## src/rtl/ls_unit_pkg.sv

```systemverilog
// Shared definitions for the load/store unit.
// funct3 codes, byte counts, IO region select and FSM states.
package ls_unit_pkg;

   localparam logic [2:0] F3_LB  = 3'b000;
   localparam logic [2:0] F3_LH  = 3'b001;
   localparam logic [2:0] F3_LW  = 3'b010;
   localparam logic [2:0] F3_LBU = 3'b100;
   localparam logic [2:0] F3_LHU = 3'b101;

   localparam logic [2:0] BYTE_LEN = 3'd1;
   localparam logic [2:0] HALF_LEN = 3'd2;
   localparam logic [2:0] WORD_LEN = 3'd4;

   localparam logic [1:0] LS_IO_SEL = 2'b11;

   typedef enum logic [2:0] {
      S_IDLE,
      S_WAIT_COMMIT,
      S_ISSUE,
      S_BUSY,
      S_SQUASH
   } ls_state_e;

   function automatic logic is_reserved(input logic [2:0] op);
      return (op == 3'b011) || (op[2:1] == 2'b11);
   endfunction

   function automatic logic [2:0] len_of(input logic [2:0] op);
      logic [2:0] len;
      unique case (op[1:0])
         2'b01:   len = HALF_LEN;
         2'b10:   len = WORD_LEN;
         default: len = BYTE_LEN;
      endcase
      return len;
   endfunction

endpackage

```

## src/rtl/ls_extend.sv

```systemverilog
// Load data extension: masks stale upper bytes and
// sign- or zero-extends according to funct3.
module ls_extend
   import ls_unit_pkg::*;
(
   input  logic [2:0]  op,
   input  logic [31:0] raw,
   output logic [31:0] data
);

   always_comb begin
      data = '0;
      unique case (1'b1)
         (op == F3_LB):  data = {{24{raw[7]}}, raw[7:0]};
         (op == F3_LH):  data = {{16{raw[15]}}, raw[15:0]};
         (op == F3_LW):  data = raw;
         (op == F3_LBU): data = {24'd0, raw[7:0]};
         (op == F3_LHU): data = {16'd0, raw[15:0]};
         default:        data = '0;
      endcase
   end

endmodule

```

## src/rtl/ls_unit.sv

```systemverilog
// Load/store initiator: one op at a time, commit-gated for
// stores and IO loads, single-pulse request, CDB writeback.
module ls_unit
   import ls_unit_pkg::*;
#(
   parameter int         ROB_TAG_W = 4,
   parameter logic [1:0] IO_SEL    = LS_IO_SEL
) (
   input  logic                 clk,
   input  logic                 rst,
   input  logic                 in_valid,
   output logic                 in_ready,
   input  logic                 in_is_store,
   input  logic [2:0]           in_op,
   input  logic [31:0]          in_base,
   input  logic [31:0]          in_imm,
   input  logic [31:0]          in_sdata,
   input  logic [ROB_TAG_W-1:0] in_tag,
   input  logic                 commit_valid,
   input  logic [ROB_TAG_W-1:0] commit_tag,
   input  logic                 flush,
   output logic                 ls_en,
   output logic                 ls_rw,
   output logic [31:0]          ls_addr,
   output logic [2:0]           ls_len,
   output logic [31:0]          ls_sdata,
   input  logic                 ls_done,
   input  logic [31:0]          ld_data,
   output logic                 wb_valid,
   output logic [ROB_TAG_W-1:0] wb_tag,
   output logic [31:0]          wb_data
);

   ls_state_e            state;
   logic [2:0]           op_q;
   logic [ROB_TAG_W-1:0] tag_q;
   logic [31:0]          addr;
   logic [31:0]          ext;
   logic                 io;
   logic                 accept;

   assign addr     = in_base + in_imm;
   assign io       = (addr[17:16] == IO_SEL);
   assign in_ready = (state == S_IDLE);
   assign accept   = in_valid & in_ready;

   ls_extend u_extend (
      .op   (op_q),
      .raw  (ld_data),
      .data (ext)
   );

   always_ff @(posedge clk or posedge rst) begin
      if (rst) begin
         state    <= S_IDLE;
         op_q     <= '0;
         tag_q    <= '0;
         ls_en    <= 1'b0;
         ls_rw    <= 1'b0;
         ls_addr  <= '0;
         ls_len   <= '0;
         ls_sdata <= '0;
         wb_valid <= 1'b0;
         wb_tag   <= '0;
         wb_data  <= '0;
      end else begin
         ls_en    <= 1'b0;
         wb_valid <= 1'b0;
         unique case (state)
            S_IDLE: begin
               if (accept && !flush) begin
                  op_q  <= in_op;
                  tag_q <= in_tag;
                  if (is_reserved(in_op)) begin
                     wb_valid <= 1'b1;
                     wb_tag   <= in_tag;
                     wb_data  <= '0;
                  end else begin
                     ls_rw    <= in_is_store;
                     ls_addr  <= addr;
                     ls_len   <= len_of(in_op);
                     ls_sdata <= in_is_store ? in_sdata : '0;
                     if (in_is_store || io) begin
                        state <= S_WAIT_COMMIT;
                     end else begin
                        state <= S_ISSUE;
                        ls_en <= 1'b1;
                     end
                  end
               end
            end
            S_WAIT_COMMIT: begin
               if (flush) begin
                  state <= S_IDLE;
               end else if (commit_valid && commit_tag == tag_q) begin
                  state <= S_ISSUE;
                  ls_en <= 1'b1;
               end
            end
            S_ISSUE: begin
               state <= flush ? S_SQUASH : S_BUSY;
            end
            S_BUSY: begin
               // a flush landing with ls_done still drains cleanly
               if (ls_done) begin
                  state <= S_IDLE;
                  if (!flush) begin
                     wb_valid <= 1'b1;
                     wb_tag   <= tag_q;
                     wb_data  <= ls_rw ? '0 : ext;
                  end
               end else if (flush) begin
                  state <= S_SQUASH;
               end
            end
            S_SQUASH: begin
               if (ls_done) state <= S_IDLE;
            end
            default: state <= S_IDLE;
         endcase
      end
   end

endmodule
```

## config.mk

```make
export PLATFORM = asap7
export DESIGN_NAME = ls_unit
export DESIGN_NICKNAME = d
export VERILOG_FILES = /design/src/rtl/ls_unit_pkg.sv /design/src/rtl/ls_extend.sv /design/src/rtl/ls_unit.sv
export SDC_FILE = /design/constraint.sdc
export NUM_CORES = 1
export LEC_CHECK = 0
export BUFFER_PORTS_ARGS = -buffer_cell BUFx2_ASAP7_75t_R
export CORE_MARGIN = 2
export CORE_UTILIZATION = 49
export CORNER = WC
export DETAILED_ROUTE_END_ITERATION = 12
export HOLD_SLACK_MARGIN = 6.0
export PLACE_DENSITY = 0.76
export SLEW_MARGIN = 20
export SYNTH_ARGS = -nofsm -noshare
export SYNTH_HDL_FRONTEND = slang
export SYNTH_SLANG_ARGS = --single-unit
export TNS_END_PERCENT = 5
```

## constraint.sdc

```tcl
# times in ps, capacitances in fF
create_clock -name clk -period 590 [get_ports clk]
set_clock_uncertainty 5 [all_clocks]
set_input_delay 29.5 -clock clk [delete_from_list [all_inputs] [get_ports clk]]
set_output_delay 29.5 -clock clk [all_outputs]
set_load 10 [all_outputs]
```

==> results.toml, run 1 <==
[run_status]
status = "complete, no violations"

[final_layout]
drive_above_1_share_pct = 55.86
instances_no_fill = 1553
fin_nets = 1577
fin_util_pct = 72.23
antenna-diode-count = 0
area_growth_pct = 44.02
fin_area_sq_um = 161.6

[cts]
cts_tree = "done"
clkSlewWorstSetupHoldPaths_ps = 24
cts_setup_buffers = 0
clockRootBuffer = "BUFx4"
clk_path_buf_depth = 2
cts_num_sinks = 116
cts_made_buffers = 17
clk_latency_ps = 124
cts.htree.levels = 4

[floorplanning]
rows = 55
die_h_um = 19.13
io_pins = 253
core_area_sq_um = 223.7
die_x_um = 19.13
die_area_sq_um = 366.0
start_util_pct = 50.15

[drt]
vias = 10220
m4_length_um = 424
drc_errors = 0
route.m3.wl_mm = 1.589
wl_mm = 3.269
routedLengthm2_mm = 1.073
firstDrtPassIters = 4
drtAntennaViolNets = 0
wl_per_cell_um = 2.105
drt_iter0_markers = 275
viasPerCell = 6.580

[logic_synthesis]
yosys.area.top_type = "DFFASRHQNx1"
syn_area_sq_um = 112.2
ys_top_cells_by_area = "DFFASRHQNx1 39%, AO21x1 8.4%, AND2x2 5.8%"
syn_inst = 816
synth-main-ff-cell = "DFFASRHQNx1"
synth_most_common_cell = "INVx1"
ys_warn_count = 1
synth-seq-cells = 116
seq_area_frac_synth_pct = 39.19
avgSynthCellArea_sq_um = 0.1375
synth_common_cells = "120 x INVx1, 116 x DFFASRHQNx1, 108 x AO21x1"
synth_top_area_share_pct = 39.19
yosysUniqueCellTypes = 48
async_reset_ff_share_pct = 100.0

[timing]
slew_violations = 0
setup_viol = 0
fin_crit_ps = 575.5
worst_pin_slew_ps = 204.1
whs_ps = 9.582
finalHoldViolations = 0
slew-limit-headroom_pct = 36.22
timing.final.crit_share_pct = 97.54
timing.fmax_mhz = 1738
rsz0062_at_grt = "no"
tns_ps = 0
fin_ws_ps = 14.53

[power]
pwr-share-seq_pct = 25.7
leakage_nw = 1788
power_frac_comb_pct = 56.1
p_clk_share_pct = 18.1
p_sw_share_pct = 46.64
p_per_area_nw_per_um2 = 7151
peakVddDrop_mv = 3.272
power_mw = 1.156
p_int_uw = 614.9
power_switching_uw = 538.9

[grt]
grt.total_usage_pct = 10.45
overflow = 0
grt_max_degree = 71
grt_pass1_wl_mm = 4.948
grt_pass1_vias = 9534

[flow_run]
cap_violations = 0

[placed_design]
dpl_cell_area_sq_um = 137.3
place_hpwl_mm = 2.336
dp.cells = 1272
port-buffer-count = 252
gp_congestion = 0.5624
preCtsSetupSlack_ps = 69.24

[setup_path]
cp.arrival_ps = 660
crit_family = "simple AND/OR/NAND/NOR gates"
start_kind = "flip-flop"
critical_path_class = "flip-flop to flip-flop"
cp.required_ps = 675
critical_path.max_fanout = 32
crit_top_cell = "BUFx2"
path_cells = "AND3x1, AO21x1, BUFx2, OR2x2, INVx4, AND4x2, AO22x1, BUFx2"
worst_setup_path_end_kind = "flip-flop"
cpMaxStageDelayCell = "DFFASRHQNx1"
max_stage_delay_ps = 131
cp_num_buf_inv = 3

[hold_path]
hold_class = "input pin to flip-flop"
==> power groups by stage <==
| stage | Sequential [mW] | Clock [mW] | Combinational, mW |
|---|---|---|---|
| floorplan | 0.293 | 0 | 0.500 |
| global placement | 0.299 | 0 | 0.608 |
| detailed placement | 0.300 | 0 | 0.612 |
| finish | 0.297 | 0.210 | 0.649 |
| global route | 0.301 | 0.217 | 0.671 |
| CTS | 0.297 | 0.211 | 0.646 |
==> worst register-to-register path: cells and delay by family (launching register included) <==
family | cells | stage delay (ps)
buffers and inverters | 3 | 76
AND/OR/NAND/NOR | 3 | 228
flip-flops | 1 | 131
AO/OA/AOI/OAI | 2 | 101
==> metal layers <==
layer,GRT usage [%],up-vias,part of all wire [%]
M1,-,3862,-
M2,22.05,5388,33
M3,21.36,814,49
M4,3.929,152,13
M5,3.689,2,5.6
M6,0,0,0
M7,0,-,0
==> cells in the final DEF (no fill, tap or decap), types with 7 or more instances in the layout <==
cell type / n
NAND2x1: 39
XNOR2x2: 15
OA211x2: 8
BUFx10: 19
AO21x1: 108
BUFx2: 506
XOR2x2: 37
TIEHIx1: 116
AOI21x1: 17
NOR2x1: 8
INVx4: 7
MAJx2: 28
OA21x2: 36
DFFASRHQNx1: 116
AO22x2: 27
AND3x1: 49
AND2x2: 75
OR2x2: 15
INVx1: 119
OR3x1: 12
==> final cells by class <==
| cell class | instances | area, sq um |
|---|---|---|
| fill | 1108 | 62.13 |
| multi-input combinational | 545 | 60.19 |
| sequential | 116 | 43.97 |
| timing repair buffer | 513 | 38.14 |
| inverter | 121 | 5.380 |
| tie | 116 | 5.074 |
| clock buffer | 21 | 4.155 |
| tap | 110 | 3.208 |
| clock inverter | 11 | 1.487 |
==> logic make-up after synthesis <==
group / count (synthesis) / synth area share [%]
AO/OA/AOI/OAI: 236 / 23.61
AND/OR/NAND/NOR: 223 / 18.36
buffers and inverters: 154 / 7.134
flip-flops: 116 / 39.19
XOR/XNOR: 57 / 8.212
adder cells (fa/ha/maj): 29 / 3.456
other: 1 / 0.03898
==> flip-flops by register name (all words and copies together), names as in the netlist <==
| name | count |
|---|---|
| ls_addr | 32 |
| ls_sdata | 32 |
| wb_data | 32 |
| tag_q | 4 |
| wb_tag | 4 |
| ls_len | 3 |
| op_q | 3 |
| state | 3 |
| ls_en | 1 |
| ls_rw | 1 |
| wb_valid | 1 |
==> timing repair <==
action / in CTS / in global routing
hold buffers: 244 / 3
endpoints found under the hold margin: 164 / 12
gates resized for setup: 0 / 0
==> final timing paths <==
check	endpoint	start	slack (ps)	cells after the start
max	wb_data[3]	state[0]	15	8
min	ls_addr[10]	in_imm[10]	10	4
max reg2reg	wb_data[3]	state[0]	15	8
min reg2reg	ls_sdata[12]	ls_sdata[12]	96	2
max in group asynchronous	wb_data[28]	rst	384	8
min in group asynchronous	ls_sdata[9]	rst	20	6
(Power assumes the default switching activity.)
==> inputs of run 2 (changes only) <==
--- a/config.mk
+++ b/config.mk
@@ -5,15 +5,18 @@
 export SDC_FILE = /design/constraint.sdc
 export NUM_CORES = 1
 export LEC_CHECK = 0
+export ABC_AREA = 1
 export BUFFER_PORTS_ARGS = -buffer_cell BUFx2_ASAP7_75t_R
 export CORE_MARGIN = 2
-export CORE_UTILIZATION = 49
+export CORE_UTILIZATION = 55
 export CORNER = WC
 export DETAILED_ROUTE_END_ITERATION = 12
 export HOLD_SLACK_MARGIN = 6.0
-export PLACE_DENSITY = 0.76
+export PLACE_DENSITY = 0.81
 export SLEW_MARGIN = 20
 export SYNTH_ARGS = -nofsm -noshare
 export SYNTH_HDL_FRONTEND = slang
+export SYNTH_HIERARCHICAL = 1
+export SYNTH_MINIMUM_KEEP_SIZE = 0
 export SYNTH_SLANG_ARGS = --single-unit
 export TNS_END_PERCENT = 5
==> constraint.sdc (replaced) <==
# times in ps, capacitances in fF
create_clock -name clk -period 659 [get_ports clk]
set_clock_uncertainty 5 [all_clocks]
set_input_delay 32.95 -clock clk [delete_from_list [all_inputs] [get_ports clk]]
set_output_delay 32.95 -clock clk [all_outputs]
set_load 10 [all_outputs]
==> run 2 against run 1 <==
- worst setup slack better by 74 ps
- largest cell class unchanged
- cell count grew 2.3%
- synthesized cell count rose by 11%
- flip-flop and latch count did not move
- non-clock buffer count is 51 lower
- core utilization up 5.8 points
- combinational power grew 11%
- critical endpoint is now ls_sdata[3]
==> results.toml, run 2 <==
[run_status]
status = "complete, no violations"

[setup_path]
cp.required_ps = 767
critical_path.max_fanout = 35
worst_setup_path_end_kind = "flip-flop"
start_kind = "flip-flop"
cp.arrival_ps = 679
critical_path_class = "flip-flop to flip-flop"

[timing]
finalHoldViolations = 0
slew-limit-headroom_pct = 22.91
fin_crit_ps = 570.9
whs_ps = 9.061
slew_violations = 0
timing.fmax_mhz = 1752
worst_pin_slew_ps = 246.7
timing.final.crit_share_pct = 86.63
tns_ps = 0
setup_viol = 0
rsz0062_at_grt = "no"

[drt]
route.m3.wl_mm = 1.676
drtAntennaViolNets = 0
viasPerCell = 6.394
wl_per_cell_um = 2.052
wl_mm = 3.260
m4_length_um = 372
routedLengthm2_mm = 1.000
drc_errors = 0
firstDrtPassIters = 4
drt_iter0_markers = 215
vias = 10160

[grt]
grt_max_degree = 71
overflow = 0
grt_pass1_wl_mm = 4.905
grt.total_usage_pct = 10.91
grt_pass1_vias = 9619

[cts]
cts_made_buffers = 17
cts_setup_buffers = 0
clockRootBuffer = "BUFx4"
clkSlewWorstSetupHoldPaths_ps = 22
cts_tree = "done"
cts.htree.levels = 4
clk_path_buf_depth = 2
cts_num_sinks = 116
clk_latency_ps = 124

[power]
peakVddDrop_mv = 3.349
p_int_uw = 590.9
leakage_nw = 1670
p_clk_share_pct = 15.4
pwr-share-seq_pct = 24.2
p_sw_share_pct = 50.15
p_per_area_nw_per_um2 = 7327
power_frac_comb_pct = 60.4
power_switching_uw = 596.2

[final_layout]
final_cell_mix = "454 x BUFx2, 171 x INVx1, 116 x DFFASRHQNx1, 116 x TIEHIx1, 96 x AO21x1"
top_regs = "ls_addr: 32 flops, ls_sdata: 32 flops, wb_data: 32 flops"
n_fill_cell = 1001
antenna-diode-count = 0
fin_util_pct = 78.05
area_growth_pct = 37.86
final_common_cell = "BUFx2"
regArea_sq_um = 43.97
fin_nets = 1617
drive_above_1_share_pct = 44.37
multiInputGateArea_sq_um = 62.37

[logic_synthesis]
synth_xor_area_share_pct = 8.796
syn_area_sq_um = 117.7
synth_top_area_share_pct = 37.36
synth_most_common_cell = "INVx1"
synth_common_cells = "173 x INVx1, 116 x DFFASRHQNx1, 96 x AO21x1"
yosys.area.top_type = "DFFASRHQNx1"
ys_warn_count = 33
yosys.area_share.simple_pct = 21.30
synth_comb_area_leader = "compound AO/OA/AOI/OAI gates"
synth_compound_area_share_pct = 22.29
seq_area_frac_synth_pct = 37.36
async_reset_ff_share_pct = 100.0
synthAdderAreaFrac_pct = 0.6194
synth-main-ff-cell = "DFFASRHQNx1"
ys_top_cells_by_area = "DFFASRHQNx1 37%, AO21x1 7.1%, XOR2x2 6.7%"
avgSynthCellArea_sq_um = 0.1296
synth-seq-cells = 116
yosysUniqueCellTypes = 38
syn_inst = 908

[placed_design]
place_hpwl_mm = 2.251
port-buffer-count = 252
gp_congestion = 0.5841

[floorplanning]
die_h_um = 18.63
start_util_pct = 56.62
die_x_um = 18.63
io_pins = 253
core_area_sq_um = 207.9
rows = 53
die_area_sq_um = 347.0

[hold_path]
hold_class = "input pin to flip-flop"

[flow_run]
cap_violations = 0
## run 2: cell count changes after synthesis, moves of 29 or more
cell     change
NOR2x1      +61
INVx1       +53
OAI21x1     +39
AOI21x1     +38
AND3x1      -35
AO22x1      +29
## run 2: final cells by class
class | count | share of cell area [%]
clock inverter | 12 | 0.8447
multi-input combinational | 574 | 38.44
inverter | 183 | 5.113
timing repair buffer | 462 | 21.05
clock buffer | 20 | 2.417
tap | 106 | 1.905
tie | 116 | 3.127
sequential | 116 | 27.10
## run 2: path summary, 6_finish.rpt
| path | startpoint | to | slack, ps | cells past startpoint |
|---|---|---|---|---|
| setup / recovery | state[0] | ls_sdata[3] | 88 | 8 |
| hold / removal | in_base[17] | ls_addr[17] | 9 | 4 |
| setup reg to reg | state[0] | ls_sdata[3] | 88 | 8 |
| hold reg to reg | ls_addr[20] | ls_addr[20] | 89 | 1 |
| max in group asynchronous | rst | wb_data[27] | 527 | 6 |
| min in group asynchronous | rst | ls_sdata[6] | 29 | 6 |
## run 2: per-stage QoR
stage          area, sq um  power, mW  setup WS, ps  cells
2_1_floorplan        122.7     0.8306         72.80   1023
3_3_place_gp         141.9     0.9420         127.4   1355
3_5_place_dp         142.1     0.9498         119.8   1357
5_1_grt              162.2      1.221         73.57   1589
6_report             162.2      1.189         88.14   1589
4_1_cts              161.3      1.175         96.78   1579
## run 2: critical path: stages (launching register included)
cell,delay [ps]
DFFASRHQNx1,107
AND3x1,72
AND3x1,56
AND2x4,79
INVx2,54
BUFx6f,49
BUFx12,51
AO22x1,45
BUFx2,31
## run 2: what timing repair did
action,4_1_cts,5_1_grt
hold buffers,190,8
setup endpoints to repair,0,0
hold endpoints to repair,140,8
## run 2: per-layer routing
metal | track usage (%) | share of wire (%)
M7 | 0 | 0
M4 | 3.831 | 11
M2 | 21.18 | 31
M3 | 23.76 | 51
M5 | 4.368 | 6.4
M6 | 0 | 0
## run 2: cell families after synthesis
| kind of cell | count (synthesis) |
|---|---|
| AND/OR/NAND/NOR | 260 |
| AO/OA/AOI/OAI | 245 |
| buffers and inverters | 217 |
| flip-flops | 116 |
| XOR/XNOR | 64 |
| adder cells (fa/ha/maj) | 5 |
| other | 1 |
## run 2: power by group through the flow
stage / clock [mW] / combinational (mW) / sequential, mW
after global routing: 0.190 / 0.741 / 0.290
after floorplan: 0 / 0.550 / 0.281
after detailed placement: 0 / 0.663 / 0.287
after global placement: 0 / 0.653 / 0.289
final: 0.183 / 0.718 / 0.287
after CTS: 0.182 / 0.709 / 0.284
==> inputs of run 3 (changes only) <==
--- a/config.mk
+++ b/config.mk
@@ -6,7 +6,7 @@
 export NUM_CORES = 1
 export LEC_CHECK = 0
 export ABC_AREA = 1
-export BUFFER_PORTS_ARGS = -buffer_cell BUFx2_ASAP7_75t_R
+export BUFFER_PORTS_ARGS = -buffer_cell BUFx4_ASAP7_75t_R
 export CORE_MARGIN = 2
 export CORE_UTILIZATION = 55
 export CORNER = WC
==> run 3 against run 2 <==
- count of clock-buffer cells in the layout up 6
- cell count down 1.3%
- core utilization up 2.9 points
- critical path depth down 2
- die area unchanged
- worst setup slack worse by 10 ps
- global-route usage down 0.23 points
- critical path type unchanged
- largest power group unchanged
- highest routed layer unchanged
==> results.toml, run 3 (synthesized netlist as in run 2, its figures left out) <==
[run_status]
status = "complete, no violations"

[setup_path]
crit_cells = 6
rrSetupSlack_ps = 78
crit_end = "ls_en"
cp_num_buf_inv = 2
regToRegEndpoint = "ls_en"
path_cells = "AND3x1, AND3x1, AND2x4, INVx2, OAI22x1, BUFx2"
cp.arrival_ps = 662
critical_path.max_fanout = 46
crit_family = "simple AND/OR/NAND/NOR gates"
r2r_start = "state[0]"
cp.required_ps = 740
critical_path_class = "flip-flop to flip-flop"
rr_worst_depth = 6
worst_setup_path_end_kind = "flip-flop"
start_kind = "flip-flop"
cpMaxStageDelayCell = "INVx2"
crit_top_cell = "AND3x1"
max_stage_delay_ps = 120
timing.critical_path.from = "state[0]"

[timing]
slew-limit-headroom_pct = 24.20
slew_violations = 0
worst_pin_slew_ps = 242.6
finalHoldViolations = 0
rsz0062_at_grt = "no"
fin_crit_ps = 581.1
timing.fmax_mhz = 1721
timing.final.crit_share_pct = 88.18
tns_ps = 0
setup_viol = 0

[drt]
m4_length_um = 353
drt_iter0_markers = 222
firstDrtPassIters = 4
top_layer = "M5"
drc_errors = 0
vias = 9856
routedLengthm2_um = 990
route.m3.wl_mm = 1.582
viasPerCell = 6.286
wl_per_cell_um = 1.984
wl_mm = 3.111
drtAntennaViolNets = 0

[final_layout]
regArea_sq_um = 43.97
n_fill_cell = 968
antenna-diode-count = 0
final_cell_mix = "253 x BUFx4, 189 x BUFx2, 171 x INVx1"
multiInputGateArea_sq_um = 62.37
drive_above_1_share_pct = 43.57
fin_nets = 1597
top_regs = "ls_addr: 32 flops, ls_sdata: 32 flops, wb_data: 32 flops"
fin_util_pct = 80.93
final_common_cell = "BUFx4"
area_growth_pct = 42.94

[hold_path]
holdPathStages = 4
hold_class = "input pin to flip-flop"

[placed_design]
gp_congestion = 0.5743
place_hpwl_mm = 2.297
port-buffer-count = 252

[cts]
cts_tree = "done"
cts_made_buffers = 17
cts_setup_buffers = 0
clk_path_buf_depth = 2
clk_latency_ps = 121
clkSlewWorstSetupHoldPaths_ps = 21
cts_num_sinks = 116
cts.htree.levels = 4
clockRootBuffer = "BUFx4"

[power]
p_per_area_nw_per_um2 = 7296
peakVddDrop_mv = 3.319
leakage_nw = 1896

[grt]
overflow = 0
grt_pass1_vias = 9584
grt_max_degree = 72
grt.total_usage_pct = 10.68
grt_pass1_wl_mm = 4.822

[flow_run]
cap_violations = 0

[floorplanning]
die_x_um = 18.63
io_pins = 253
core_area_sq_um = 207.9
start_util_pct = 56.62
die_area_sq_um = 347.0
rows = 53
die_h_um = 18.63
## run 3: how the worst min path moves through the flow
stage / start / to
floorplan: in_sdata[0] / ls_sdata[0]
global placement: in_sdata[24] / ls_sdata[24]
detailed placement: in_sdata[28] / ls_sdata[28]
CTS: in_tag[3] / wb_tag[3]
global route: in_imm[31] / ls_addr[31]
finish: in_base[1] / ls_addr[1]
## run 3: routing by layer
metal,up-vias,track usage [%]
M1,3848,-
M2,5143,21.22
M3,692,23.27
M4,173,4.034
M5,0,3.406
M6,0,0
M7,-,0
## run 3: final cells by class
cell class | instances | area share, %
multi-input combinational | 574 | 37.08
clock buffer | 26 | 2.886
inverter | 183 | 4.932
sequential | 116 | 26.14
clock inverter | 5 | 0.2513
tie | 116 | 3.016
timing repair buffer | 442 | 23.86
tap | 106 | 1.837
## run 3: what timing repair did
item,in CTS,in global routing
hold buffers,176,3
endpoints found under the hold margin,162,11
gates resized for setup,0,0
## run 3: worst register-to-register path: cells and delay by family (launching register included)
kind / cells / stage delay (ps)
AOI/OAI and AO/OA: 1 / 49
buffers and inverters: 2 / 173
DFF: 1 / 108
and+or+nand+nor: 3 / 213
## run 3: stage by stage
step                      cell area, sq um  power, mW  setup WS [ps]  cells  hold slack (ps)
final                                168.2      1.227          77.92   1568            7.667
after global routing                 168.2      1.262          65.21   1568            6.645
after CTS                            167.4      1.222          91.60   1563            6.078
after detailed placement             149.3     0.9955          118.0   1356            75.31
after global placement               149.3     0.9902          123.9   1356            74.79
after floorplan                      122.7     0.8306          72.80   1023            37.34
## run 3: power breakdown
part	internal [mW]	total (mW)	switching (mW)
clock network	0.120	0.188	0.0680
registers	0.247	0.284	0.0370
logic	0.280	0.755	0.473
total	0.647	1.23	0.578
